==> src/rtl/serial_adder_pkg.sv <==
// -----------------------------------------------------------------------------
// serial_adder_pkg
// Shared definitions for the digit-serial adder:
//   - state_e      : sequencer states (IDLE / RUN / DONE)
//   - steps_of     : number of digit steps for a WIDTH/DIGIT pair
//   - params_ok    : legality of a WIDTH/DIGIT pair
//   - full_add     : the 1-bit full adder cell used as the per-bit slice
// -----------------------------------------------------------------------------
package serial_adder_pkg;

    typedef enum logic [1:0] {
        IDLE = 2'b00,
        RUN  = 2'b01,
        DONE = 2'b10
    } state_e;

    // Number of clock steps needed to consume a WIDTH-bit operand DIGIT bits
    // at a time; returns 0 for a zero digit so the legality check can reject it.
    function automatic int unsigned steps_of(input int unsigned w, input int unsigned d);
        int unsigned r;
        if (d == 32'd0) begin
            r = 32'd0;
        end else begin
            r = w / d;
        end
        return r;
    endfunction

    // A configuration is legal when both sizes are non-zero and the digit
    // divides the width exactly.
    function automatic logic params_ok(input int unsigned w, input int unsigned d);
        logic ok;
        if ((w >= 32'd1) && (d >= 32'd1) && (d <= w)) begin
            ok = ((w % d) == 32'd0);
        end else begin
            ok = 1'b0;
        end
        return ok;
    endfunction

    // 1-bit full adder: returns {carry_out, sum_bit}.
    function automatic logic [1:0] full_add(input logic x, input logic y, input logic ci);
        logic s;
        logic co;
        s  = x ^ y ^ ci;
        co = (x & y) | (ci & (x ^ y));
        return {co, s};
    endfunction

endpackage

==> src/rtl/serial_adder_ripple_digit.sv <==
// -----------------------------------------------------------------------------
// ripple_digit
// Combinational DIGIT-bit ripple-carry adder built from the 1-bit full adder
// cell, one cell per bit.
// Ports:
//   x, y : DIGIT-bit addends
//   ci   : carry into bit 0
//   s    : DIGIT-bit sum
//   co   : carry out of the top bit
// -----------------------------------------------------------------------------
module ripple_digit
    import serial_adder_pkg::*;
#(
    parameter int unsigned DIGIT = 1
) (
    input  logic [DIGIT-1:0] x,
    input  logic [DIGIT-1:0] y,
    input  logic             ci,
    output logic [DIGIT-1:0] s,
    output logic             co
);

    logic [DIGIT:0] c_s;

    assign c_s[0] = ci;

    for (genvar i = 0; i < DIGIT; i++) begin : g_bit
        assign {c_s[i+1], s[i]} = full_add(x[i], y[i], c_s[i]);
    end

    assign co = c_s[DIGIT];

endmodule

==> src/rtl/serial_adder.sv <==
// -----------------------------------------------------------------------------
// serial_adder
// Multi-cycle adder computing a + b + cin over WIDTH bits, DIGIT bits per
// clock, with a registered carry between digits.
// Ports:
//   clk       : rising-edge clock
//   rst_n     : synchronous active-low reset
//   in_valid  : operands present            in_ready : accepting (IDLE only)
//   a, b, cin : operands and carry-in
//   out_valid : result present              out_ready: consumer takes result
//   sum       : a+b+cin mod 2^WIDTH
//   cout      : unsigned carry-out
//   overflow  : two's-complement overflow
// sum/cout/overflow are registered and only change when a result completes,
// so they hold their last result outside DONE.
// -----------------------------------------------------------------------------
module serial_adder
    import serial_adder_pkg::*;
#(
    parameter int unsigned WIDTH = 8,
    parameter int unsigned DIGIT = 1
) (
    input  logic             clk,
    input  logic             rst_n,
    input  logic             in_valid,
    output logic             in_ready,
    input  logic [WIDTH-1:0] a,
    input  logic [WIDTH-1:0] b,
    input  logic             cin,
    output logic             out_valid,
    input  logic             out_ready,
    output logic [WIDTH-1:0] sum,
    output logic             cout,
    output logic             overflow
);

    localparam int unsigned STEPS = steps_of(WIDTH, DIGIT);
    localparam int unsigned CW    = (STEPS < 32'd1) ? 32'd1 : $clog2(STEPS + 32'd1);

    if (!params_ok(WIDTH, DIGIT)) begin : g_bad_params
        $error("serial_adder: WIDTH must be >= 1 and a multiple of DIGIT");
    end

    state_e           state_q,    state_d;
    logic [CW-1:0]    cnt_q,      cnt_d;
    logic             carry_q,    carry_d;
    logic [WIDTH-1:0] a_sh_q,     a_sh_d;
    logic [WIDTH-1:0] b_sh_q,     b_sh_d;
    logic [WIDTH-1:0] sum_sh_q,   sum_sh_d;
    logic             a_msb_q,    a_msb_d;
    logic             b_msb_q,    b_msb_d;
    logic [WIDTH-1:0] sum_q,      sum_d;
    logic             cout_q,     cout_d;
    logic             ovf_q,      ovf_d;
    logic             out_valid_q, out_valid_d;

    logic [DIGIT-1:0] dig_s;
    logic             dig_c_s;
    logic [WIDTH-1:0] sum_next_s;

    ripple_digit #(
        .DIGIT (DIGIT)
    ) u_digit (
        .x  (a_sh_q[DIGIT-1:0]),
        .y  (b_sh_q[DIGIT-1:0]),
        .ci (carry_q),
        .s  (dig_s),
        .co (dig_c_s)
    );

    // New digit enters at the top while the partial sum shifts down; after
    // STEPS shifts the first digit has landed in bits [DIGIT-1:0].
    assign sum_next_s = (sum_sh_q >> DIGIT) | (WIDTH'(dig_s) << (WIDTH - DIGIT));

    // Sequencer: next-state, datapath updates and result capture.
    always_comb begin
        state_d     = state_q;
        cnt_d       = cnt_q;
        carry_d     = carry_q;
        a_sh_d      = a_sh_q;
        b_sh_d      = b_sh_q;
        sum_sh_d    = sum_sh_q;
        a_msb_d     = a_msb_q;
        b_msb_d     = b_msb_q;
        sum_d       = sum_q;
        cout_d      = cout_q;
        ovf_d       = ovf_q;
        out_valid_d = out_valid_q;

        case (state_q)
            IDLE: begin
                if (in_valid) begin
                    a_sh_d   = a;
                    b_sh_d   = b;
                    sum_sh_d = '0;
                    carry_d  = cin;
                    a_msb_d  = a[WIDTH-1];
                    b_msb_d  = b[WIDTH-1];
                    cnt_d    = '0;
                    state_d  = RUN;
                end else begin
                    state_d  = IDLE;
                end
            end
            RUN: begin
                carry_d  = dig_c_s;
                a_sh_d   = a_sh_q >> DIGIT;
                b_sh_d   = b_sh_q >> DIGIT;
                sum_sh_d = sum_next_s;
                cnt_d    = cnt_q + CW'(1);
                if (cnt_q == CW'(STEPS - 32'd1)) begin
                    // Last digit: publish the result in the same edge so
                    // out_valid rises exactly STEPS edges after acceptance.
                    state_d     = DONE;
                    sum_d       = sum_next_s;
                    cout_d      = dig_c_s;
                    ovf_d       = (a_msb_q == b_msb_q) && (dig_s[DIGIT-1] != a_msb_q);
                    out_valid_d = 1'b1;
                end else begin
                    state_d     = RUN;
                end
            end
            DONE: begin
                if (out_ready) begin
                    state_d     = IDLE;
                    out_valid_d = 1'b0;
                end else begin
                    state_d     = DONE;
                end
            end
            default: begin
                state_d     = IDLE;
                out_valid_d = 1'b0;
            end
        endcase
    end

    // State and datapath registers with synchronous active-low reset.
    always_ff @(posedge clk) begin
        if (!rst_n) begin
            state_q     <= IDLE;
            cnt_q       <= '0;
            carry_q     <= 1'b0;
            a_sh_q      <= '0;
            b_sh_q      <= '0;
            sum_sh_q    <= '0;
            a_msb_q     <= 1'b0;
            b_msb_q     <= 1'b0;
            sum_q       <= '0;
            cout_q      <= 1'b0;
            ovf_q       <= 1'b0;
            out_valid_q <= 1'b0;
        end else begin
            state_q     <= state_d;
            cnt_q       <= cnt_d;
            carry_q     <= carry_d;
            a_sh_q      <= a_sh_d;
            b_sh_q      <= b_sh_d;
            sum_sh_q    <= sum_sh_d;
            a_msb_q     <= a_msb_d;
            b_msb_q     <= b_msb_d;
            sum_q       <= sum_d;
            cout_q      <= cout_d;
            ovf_q       <= ovf_d;
            out_valid_q <= out_valid_d;
        end
    end

    assign in_ready  = (state_q == IDLE);
    assign out_valid = out_valid_q;
    assign sum       = sum_q;
    assign cout      = cout_q;
    assign overflow  = ovf_q;

endmodule

==> config.mk <==
export PLATFORM = ihp-sg13g2
export DESIGN_NAME = serial_adder
export DESIGN_NICKNAME = d
export VERILOG_FILES = /design/src/rtl/serial_adder_pkg.sv /design/src/rtl/serial_adder_ripple_digit.sv /design/src/rtl/serial_adder.sv
export SDC_FILE = /design/constraint.sdc
export NUM_CORES = 1
export LEC_CHECK = 0
export ABC_AREA = 1
export BUFFER_PORTS_ARGS = -buffer_cell sg13g2_buf_2
export CAP_MARGIN = 20
export CORE_ASPECT_RATIO = 1.5
export CORE_MARGIN = 22
export CORE_UTILIZATION = 50
export DETAILED_ROUTE_END_ITERATION = 10
export PLACE_DENSITY = 0.73
export SLEW_MARGIN = 20
export SYNTH_ARGS = -nofsm -noshare
export SYNTH_HDL_FRONTEND = slang
export SYNTH_HIERARCHICAL = 1
export SYNTH_SLANG_ARGS = --single-unit
==> constraint.sdc <==
create_clock -name clk -period 1.15 [get_ports clk]
set_clock_uncertainty 0.05 [all_clocks]
set_input_delay 0.23 -clock clk [delete_from_list [all_inputs] [get_ports clk]]
set_output_delay 0.23 -clock clk [all_outputs]
set_load 0.02 [all_outputs]
# Word-level counts from Yosys, hierarchy flattened
# Index checks and enable logic that the tools add are counted.
# classes
n_addsub	1
multipliers	0
div	0
magnitude_cmp	0
eq_ne	8
n_shift	0
n_mux	17
bitwise_logic	7
n_reduce_logical	7
# ops
cell	count
$pmux W8 S2	3
$mux W8	3
$or A7 B8 Y8	1
$pmux W4 S2	1
$ne A2 B2 Y1 const B	3
$pmux W2 S3	1
$reduce_and A2 Y1	3
$add A4 B1 Y4 const B	1
$eq A4 B3 Y1 const B	1
$mux W1	4
$mux W2	2
$mux W4	1
$pmux W1 S3	1
$reduce_and A3 Y1	1
$and A1 B1 Y1	2
$eq A2 B1 Y1 const B	1
$eq A2 B2 Y1 const B	1
$logic_not A2 Y1	1
$pmux W1 S2	1
$reduce_bool A2 Y1	1
$xor A1 B1 Y1	2
$eq A1 B1 Y1	1
$logic_and A1 B1 Y1	1
$ne A1 B1 Y1	1
2 further kinds	2
# word_totals
reg_bits	44
latchBits	0
ram_bits	0
mem_bits_ro	0
input_bits	21
output_inout_bits	12
elab_cells	52
mem_count	0

# Logic depth before layout (Yosys ltp)
# Gate-level depths: netlist (run 1).
# depth
depth_word	4
mapped_depth	9
ltp_nobuf	9

# Cells and area by module
# The synthesis (run 1) kept the hierarchy.
# modules_own_cells
module	instances	cells_each	area_per_inst_um2	seq_area_each_um2
serial_adder	1	250	3880.7	2106.5
ripple_digit	1	11	88.9	0.0

# Worst setup path before layout (run 1)
# OpenSTA, ideal clock, no wires.
# synth_path
kind	register to register
start	register state_q[1]
end	register a_sh_q[2]
setup_time_ns	0.122
t_arrival_ns	0.772
t_required_ns	0.978
slack_ns	0.206
stages_incl_launch_ff	6
n_path_buf	0
synth_period_minus_slack_ns	0.944
cell_sequence	dfrbpq_1 nor2_1 nand2_2 o21ai_1 nor2_1 nor2_1
# synth_between
elab_chain_cells	3
elab_cells_between_ends	6
classes_between	eq/ne: 2; mux: 1; reduce/logical: 3
# synth_rtl
item	line_no	text
start: declaration	serial_adder.sv:44	state_e state_q, state_d;
start signal: assignment	serial_adder.sv:154	state_q <= state_d;
$logic_not A2 Y1 *	--	
named net in_ready	serial_adder.sv:26	output logic in_ready,
$ne A2 B2 Y1 (no line) or $reduce_bool A2 Y1 (tied branches)	--	
$reduce_and A2 Y1 (no line)	--	
end signal: assignment	serial_adder.sv:157	a_sh_q <= a_sh_d;
end: declaration	serial_adder.sv:47	logic [WIDTH-1:0] a_sh_q, a_sh_d;
# Mark *: on every way through the listed nets, which the timed path passes. The rest lies on a longest branch.
# A chain may end at the register's enable or synchronous reset.

# Worst setup path after layout (run 1)
# layout_path
start	register state_q[1]
end	register a_sh_q[5]
# layout_between
elab_chain_cells	3
elab_cells_between_ends	6
classes_between	eq/ne: 2; mux: 1; reduce/logical: 3
# layout_rtl
item	line_no	text
$eq A2 B1 Y1 or $logic_not A2 Y1 (tied branches)	serial_adder.sv:90	case (state_q)
$reduce_bool A2 Y1 (no line) or $ne A2 B2 Y1 (tied branches)	--	
$reduce_and A2 Y1 (no line)	--	
# Several ways; a longest one is shown, not always the timed one.

==> results of run 1 <==
-- sequential cells by signal, summed over array words and instances, names as in the netlist --
| signal | count |
|---|---|
| overflow | 1 |
| state_q | 2 |
| cout | 1 |
| a_sh_q | 8 |
| carry_q | 1 |
| a_msb_q | 1 |
| b_sh_q | 8 |
| out_valid | 1 |
| sum_sh_q | 7 |
| cnt_q | 4 |
| sum | 8 |
| b_msb_q | 1 |
-- path summary, 6_finish.rpt --
kind / from / to / slack [ps]
min reg2reg: out_valid / out_valid / 250
max: state_q[1] / a_sh_q[5] / 100
max reg2reg: state_q[1] / a_sh_q[5] / 100
min: a[7] / a_msb_q / 150
-- logic make-up (layout without fill, tap and decap cells) --
kind of cell,Yosys count,count (layout),share of synthesized area [%]
AOI/OAI and AO/OA,47,47,11.1
xor gates and xnor gates,1,1,0.366
buffers and inverters,39,99,8.00
DFF,43,43,53.1
other,1,43,0.183
and+or+nand+nor,130,130,27.3
-- per-layer routing --
metal | GRT usage (%) | vias up
Metal2 | 16.5 | 782
Metal5 | 0 | -
Metal1 | - | 1031
Metal3 | 7.69 | 27
Metal4 | 0.0265 | 0
-- where the power goes --
part	internal [mW]	switching, mW	total, mW
combinational	0.0993	0.141	0.240
clock	0.300	0.336	0.636
sequential	2.08	0.0229	2.10
-- repair_timing --
| action | CTS | global route |
|---|---|---|
| hold buffers | 0 | 0 |
| resized for setup | 0 | 1 |
| endpoints found under the setup margin | 0 | 31 |
| setup buffers | 0 | 4 |
-- critical path, delay by kind of cell (launching register included) --
kind	cells	cell delay (ps)
AND/OR/NAND/NOR	3	240
AO/OA/AOI/OAI	1	80
flip-flops	1	230
buffers and inverters	3	320
-- final cells by class --
class | instances | area (µm²) | share of cell area, %
Inverter | 28 | 174 | 3.62
Tie cell | 43 | 312 | 6.49
Timing Repair Buffer | 57 | 515 | 10.7
Multi-Input combinational cell | 178 | 1540 | 32.0
Clock buffer | 9 | 131 | 2.72
Clock inverter | 5 | 27.2 | 0.566
Sequential cell | 43 | 2110 | 43.9
-- layout by cell type (no fill, tap or decap), types with 3 or more instances in the layout --
cell type,netlist,layout
nor2_1,44,44
tiehi,1,43
dfrbpq_1,43,42
nand2_1,37,37
buf_2,4,34
inv_1,24,29
o21ai_1,20,20
a21oi_1,20,20
buf_1,3,20
nand3_1,13,13
nand2b_1,10,10
buf_4,1,10
nor2b_1,7,7
a22oi_1,7,7
nand2_2,6,6
nand3b_1,6,6
nor3_1,3,3
-- stage by stage --
stage	worst slack, ps	instances	power [mW]	hold WS (ps)
floorplan	206	303	2.29	230
global placement	118	345	2.36	231
detailed placement	43.7	345	2.36	238
CTS	24.0	359	2.99	141
global route	15.9	363	3.08	140
finish	98.8	363	2.98	153
==> metrics, run 1 <==
initial antenna violation count=0; cell count after synthesis=around 260; Slew Viols, Final=0; worst-path maximum fanout=7; Slew Limit Headroom=about nine tenths; Initial Utilization=about half; PortBufs=32; Inserted Clock Buffers=9; Top Layer Used=Metal4; endpoint class of the critical path=flip-flop; Final Instance Area=a little under 0.005 mm²; Layout area overhead=21.1%; total global-route track usage=roughly 5.8%; clk slew on worst S/H paths=~50 ps; top-count cell post-synth=nor2_1; WS Path Type=reg -> reg; largest area contributor in the netlist=dfrbpq_1; post-route ant nets=0; worst-skew pair later-pin latency=230 ps; delay of the slowest critical-path stage=about 230 ps; share of the synthesized area in the top cell type=a little over half; DRT Metal2 WL=between 4 and 5 mm; final worst path period share=91.4%; maxcap violations=0; Die X=roughly 120 µm; TritonCTS clock tree=built; Pleak=about 190 nW; well tap count=0; post-layout min period=1050 ps; gpl congestion=just over 0.5; Die ar.=0.0179 mm²; r2r worst-path depth=7; fraction of layout cells with a size suffix above 1=16.8%; Fmax=approximately 0.95 GHz; I/O Pins=33; # diodes=0; crit path cell chain=inv_4, nand2_2, buf_4, buf_1, nor2_1, nand3b_1, a21oi_1; Max Root-Sink Buffers=2; wire length on Metal3=2.63 mm; top cells by area, synth=dfrbpq_1, nor2_1, nand2_1, a21oi_1, o21ai_1; DR vias=approximately 1,800; distinct cell type count after synthesis=25; RSZ-0062 raised after global routing=false; synthesized cell area=0.00397 mm²; first-pass GRT wire length=roughly 11 mm; pin count of the biggest net entering global routing=9; initial DRC count=54; Worst EP arrival=between 1000 and 1500 ps; register area share after synthesis=53.1%; DR vias/cell=5.07; max-fanout violation count=0; vias in the first global route=1,861; total grt overflow=0; worst vdd ir=approximately 7.5 mV; dpl cell area=approximately 0.0046 mm²; slew at the pin closest to its max-slew limit=about 210 ps; synth cell count leaders=nor2_1, dfrbpq_1, nand2_1, inv_1; CP max-delay cell=dfrbpq_2; #FFs+latches synth=43; row count=28; Hold Path Depth=3; Power per Cell Area=620 mW/mm²; critical path required time=between 1000 and 1500 ps; DP HPWL=~5.5 mm; Root Driver=buf_4; area of the core=around 0.0077 mm²; WL/cell=about 19 µm; TNS Setup=0 ps; syn avg cell area=15.2 µm²; dominant synthesized flop cell=dfrbpq_1; fin util=between 60% and 70%; DRC=0; H-Tree Depth=3; crit path launch type=flip-flop; outcome=finished, final reports clean; Routed WL=about 7.0 mm; Nets=between 300 and 400; TritonRoute pass-1 iters=4; Syn. warnings=4; final hold violations=0; filler instances=about 460; Die H=roughly 150 µm; routed wl Metal4=~120 µm; Hold Path Class=in -> reg; Final Setup Violations=0; clock sink count=between 40 and 50
Note: power is estimated with default switching activity, not from simulation.
==> run 2: changes to the inputs <==
- CORE_ASPECT_RATIO: 1.5 -> 1.75
==> run 2 against run 1 <==
Net effect: count of clock-buffer cells in the layout unchanged; critical path depth up 1; via count down 2.7%; largest power group unchanged; global-route usage down 0.31 points; register-to-register slack about the same; non-clock buffer count up 1; clock power about the same; flip-flop and latch count unchanged; cell count up 0.28%; sequential share of layout area up 0.079 points.
==> metrics, run 2 (synthesis gave the netlist of run 1 again) <==
gpl congestion=0.499 (was 0.507); Final Setup Violations=0 (unchanged); Hold Path Sink=a_msb_q (unchanged); Hold Path Class=in -> reg (unchanged); Net Sw Frac=16.8% (about the same); TritonRoute pass-1 iters=5 (was 4); critical path required time=1200 ps (was 1210 ps); r2r startpoint=state_q[1] (unchanged); register area=0.00211 mm² (about the same); Die H=162 µm (was 153 µm); clock share of power=21.4% (was 21.3%); Multi-input gate area=0.00154 mm² (unchanged); TritonCTS clock tree=built (unchanged); Routed WL=6.56 mm (was 6.95 mm); maxcap violations=0 (unchanged); area of the core=0.00787 mm² (was 0.00767 mm²); Pleak=204 nW (was 189 nW); Inserted Clock Buffers=9 (unchanged); Worst EP arrival=1110 ps (about the same); RSZ-0062 raised after global routing=false (unchanged); DP HPWL=5.20 mm (was 5.54 mm); vias in the first global route=1,853 (was 1,861); H-Tree Depth=3 (unchanged); Power per Cell Area=621 mW/mm² (was 620 mW/mm²); final worst path period share=91.8% (was 91.4%); initial antenna violation count=0 (unchanged); Root Driver=buf_4 (unchanged); DR vias/cell=4.92 (was 5.07); initial DRC count=52 (was 54); post-route ant nets=0 (unchanged); R2R Path End=carry_q (was a_sh_q[5]); fraction of layout cells with a size suffix above 1=15.9% (was 16.8%); sequential share of power=70.7% (was 70.6%); slew at the pin closest to its max-slew limit=226 ps (was 209 ps); worst vdd ir=5.53 mV (was 7.54 mV); TNS Setup=0 ps (unchanged); first-pass GRT wire length=10.8 mm (was 11.4 mm); Die ar.=0.0180 mm² (was 0.0179 mm²); total grt overflow=0 (unchanged); r2r worst-path depth=8 (was 7); clk slew on worst S/H paths=50 ps (about the same); hold path start=a[7] (unchanged); Fmax=0.947 GHz (was 0.951 GHz); PortBufs=32 (unchanged); filler instances=463 (was 455); Internal=2.48 mW (about the same); well tap count=0 (unchanged); Slew Limit Headroom=91.0% (was 91.7%); internal reg-to-reg setup slack=90 ps (was 100 ps); Slew Viols, Final=0 (unchanged); clock sink count=43 (unchanged); Die X=111 µm (was 117 µm); crit path launch type=flip-flop (unchanged); Max Root-Sink Buffers=2 (unchanged); Initial Utilization=50.4% (was 51.8%); post-layout min period=1060 ps (was 1050 ps); Layout area overhead=20.7% (was 21.1%); endpoint class of the critical path=flip-flop (unchanged); DR vias=1,791 (was 1,840); WS Path Type=reg -> reg (unchanged); final hold violations=0 (unchanged); worst-path maximum fanout=8 (was 7); PostCTS Resize Cnt=0 (unchanged); Hold Path Depth=3 (unchanged); # diodes=0 (unchanged); row count=31 (was 28); Nets=382 (was 381); commonest non-fill, non-tap cell in the layout=nor2_1 (unchanged); worst-skew pair later-pin latency=230 ps (about the same); P_sw=0.499 mW (was 0.500 mW); Gate power share=7.9% (was 8.1%); outcome=finished, final reports clean (unchanged); pin count of the biggest net entering global routing=9 (unchanged); I/O Pins=33 (unchanged); DRC=0 (unchanged); max-fanout violation count=0 (unchanged); total global-route track usage=5.45% (was 5.76%); most frequent cells in the layout=nor2_1, dfrbpq_1, tiehi (was nor2_1, tiehi, dfrbpq_1); total power=2.98 mW (about the same); WL/cell=18.0 µm (was 19.1 µm)
-- run 2: worst max path at each step --
stage,slack (ps),endpoint,from,cells past startpoint
finish,90,carry_q,state_q[1],8
global route,30,carry_q,state_q[1],8
CTS,30,b_sh_q[5],state_q[1],7
detailed placement,60,b_sh_q[5],state_q[1],7
global placement,80,carry_q,state_q[1],8
floorplan,210,a_sh_q[2],state_q[1],5
-- run 2: metal layers --
layer | routed length (µm) | global-route usage, % | vias to the layer above
Metal3 | 2530 | 7.58 | 24
Metal1 | - | - | 1030
Metal4 | 163 | 0 | 0
Metal2 | 3870 | 15.2 | 737
Metal5 | 0 | 0 | -
-- run 2: through the flow --
step / hold slack (ps) / area, µm² / utilization, % / cells / setup WS [ps]
6_report: 154 / 4790 / 60.9 / 364 / 94.2
2_1_floorplan: 230 / 4270 / - / 303 / 206
3_5_place_dp: 236 / 4600 / 58.4 / 346 / 56.8
5_1_grt: 144 / 4790 / 60.9 / 364 / 25.2
3_3_place_gp: 232 / 4600 / 58.4 / 346 / 82.5
4_1_cts: 140 / 4760 / 60.4 / 360 / 32.8
-- run 2: timing repair --
| item | CTS | global route |
|---|---|---|
| hold buffers | 0 | 0 |
| setup buffers | 0 | 4 |
| endpoints found under the setup margin | 0 | 5 |
-- run 2: final cells by class --
type / instances / share of cell area, %
repair buffers: 58 / 10.5
tie cells: 43 / 6.51
clock buffers: 9 / 2.73
inverters: 28 / 3.63
flip-flops and latches: 43 / 43.9
multi-input cells: 178 / 32.1
clock inverters: 5 / 0.568
-- run 2: worst max-delay path, stage by stage (launching register included) --
cell and delay [ps]:
dfrbpq_1 210, inv_4 40, nand2_2 60, buf_1 150, buf_1 180, nand2_1 80
o21ai_1 50, nand2_1 60, a21oi_1 60
-- run 2: power by group through the flow --
stage | Clock [mW] | Sequential (mW) | Combinational [mW]
3_3_place_gp | 0 | 2.13 | 0.222
4_1_cts | 0.663 | 2.10 | 0.228
2_1_floorplan | 0 | 2.12 | 0.168
3_5_place_dp | 0 | 2.13 | 0.227
6_report | 0.638 | 2.10 | 0.235
5_1_grt | 0.713 | 2.10 | 0.265
==> run 3: changes to the inputs <==
- CORE_ASPECT_RATIO: 1.75 -> not set
- clock period: 1.15 -> 1.3 ns (I/O delays scaled with it)
==> run 3 against run 2 <==
Net effect: die area decreased by 1.7%; first-iteration DRC count increased by 71%; sequential power decreased by 11%; non-clock buffer count decreased by 6; clock power decreased by 11%.
==> metrics, run 3 (synthesis gave the netlist of run 1 again) <==
outcome=finished, final reports clean (unchanged); Multi-input gate area=0.00154 mm² (unchanged); post-route ant nets=0 (unchanged); H-Tree Depth=3 (unchanged); worst vdd ir=5.40 mV (was 5.53 mV); Die ar.=0.0177 mm² (was 0.0180 mm²); fin cells=358 (was 364); crit path launch type=flip-flop (unchanged); Slew Limit Headroom=90.8% (was 91.0%); post-layout min period=1170 ps (was 1060 ps); buffer and inverter count on the worst path=3 (unchanged); WS Path Type=reg -> reg (unchanged); Worst EP arrival=1230 ps (was 1110 ps); Layout area overhead=19.1% (was 20.7%); fraction of layout cells with a size suffix above 1=15.9% (about the same); Die H=133 µm (was 162 µm); post-CTS setup buffer count=0 (unchanged); max-fanout violation count=0 (unchanged); critical path required time=1360 ps (was 1200 ps); total grt overflow=0 (unchanged); vias in the first global route=1,950 (was 1,853); P_sw=0.442 mW (was 0.499 mW); PostCTS Resize Cnt=0 (unchanged); clk slew on worst S/H paths=50 ps (about the same); Routed WL=6.84 mm (was 6.56 mm); final worst path period share=90.1% (was 91.8%); Gate power share=7.6% (was 7.9%); well tap count=0 (unchanged); total global-route track usage=5.78% (was 5.45%); clock sink count=43 (unchanged); DP HPWL=5.33 mm (was 5.20 mm); final worst slack=128 ps (was 94.2 ps); Final Setup Violations=0 (unchanged); WL/cell=19.1 µm (was 18.0 µm); row count=23 (was 31); Die X=133 µm (was 111 µm); Post-CTS Hold Buffers=0 (unchanged); Pleak=201 nW (was 204 nW); # diodes=0 (unchanged); Fmax=0.853 GHz (was 0.947 GHz); Nets=376 (was 382); area of the core=0.00772 mm² (was 0.00787 mm²); DR vias/cell=5.12 (was 4.92); clock share of power=21.6% (was 21.4%); Hold Path Class=in -> reg (unchanged); PortBufs=32 (unchanged); TritonRoute pass-1 iters=4 (was 5); I/O Pins=33 (unchanged); crit path cell chain=inv_4, nand2_2, buf_2, buf_1, nor2_1, nand3b_1, a21oi_1 (was inv_4, nand2_2, buf_1, buf_1, nand2_1, o21ai_1, nand2_1, a21oi_1); final hold violations=0 (unchanged); Initial Utilization=51.4% (was 50.4%); Slew Viols, Final=0 (unchanged); Inserted Clock Buffers=9 (unchanged); maxcap violations=0 (unchanged); Power per Cell Area=556 mW/mm² (was 621 mW/mm²); Net Sw Frac=16.8% (about the same); DR vias=1,832 (was 1,791); commonest non-fill, non-tap cell in the layout=nor2_1 (unchanged); delay of the slowest critical-path stage=260 ps (was 210 ps); filler instances=437 (was 463); gpl congestion=0.478 (was 0.499); fin util=61.2% (was 60.9%); Internal=2.18 mW (was 2.48 mW); endpoint class of the critical path=flip-flop (unchanged); DRC=0 (unchanged); pre-CTS setup slack=148 ps (was 56.8 ps); most frequent cells in the layout=nor2_1, dfrbpq_1, tiehi (unchanged); slew at the pin closest to its max-slew limit=230 ps (was 226 ps); initial antenna violation count=0 (unchanged); worst-path maximum fanout=8 (unchanged); sequential share of power=70.9% (was 70.7%); # placed instances=344 (was 346); internal reg-to-reg setup slack=130 ps (was 90 ps); TNS Setup=0 ps (unchanged); initial DRC count=89 (was 52); Max Root-Sink Buffers=2 (unchanged); register area=0.00211 mm² (unchanged); TritonCTS clock tree=built (unchanged); CP max-delay cell=dfrbpq_1 (unchanged); RSZ-0062 raised after global routing=false (unchanged); first-pass GRT wire length=11.4 mm (was 10.8 mm); Root Driver=buf_4 (unchanged); Crit path max-delay family=buffers and inverters (unchanged); worst-skew pair later-pin latency=230 ps (about the same); worst hold slack=176 ps (was 154 ps); pin count of the biggest net entering global routing=9 (unchanged)
[run 3: cell types whose count changed in the layout (fill, tap and decap cells not counted), sizes merged]
cell	change
buf	-6
[run 3: tightest hold or removal path: cells and delay by family]
kind	cells	cell delay, ps
buf+inv	1	60
simple gates	1	50
compound gates	1	50
[run 3: per-stage QoR]
step / instance area [µm²] / total power [mW]
detailed placement: 4570 / 2.08
finish: 4730 / 2.63
floorplan: 4270 / 2.03
CTS: 4730 / 2.64
global placement: 4570 / 2.07
global route: 4730 / 2.73
[run 3: area by class of cell]
type | instances | area share, %
Inverter | 28 | 3.68
Sequential cell | 43 | 44.6
Multi-Input combinational cell | 178 | 32.5
Clock inverter | 5 | 0.576
Tie cell | 43 | 6.60
Timing Repair Buffer | 52 | 9.29
Clock buffer | 9 | 2.76
[run 3: worst paths after layout]
path	startpoint	to	cells after the start
max	state_q[1]	b_sh_q[4]	7
min	b[7]	b_msb_q	3
max reg2reg	state_q[1]	b_sh_q[4]	7
min reg2reg	out_valid	out_valid	2
[run 3: routing by layer]
layer	GRT usage [%]	routed length, µm	up-vias	part of all wire (%)
Metal1	-	-	1018	-
Metal2	14.7	3830	788	56
Metal3	9.08	2900	26	42
Metal4	0	110	0	1.6
Metal5	0	0	-	0
[run 3: power by group through the flow]
stage | clock network [mW] | registers (mW) | logic, mW
detailed placement | 0 | 1.88 | 0.195
global placement | 0 | 1.88 | 0.191
floorplan | 0 | 1.88 | 0.149
finish | 0.567 | 1.86 | 0.198
global route | 0.636 | 1.86 | 0.228
CTS | 0.588 | 1.86 | 0.196
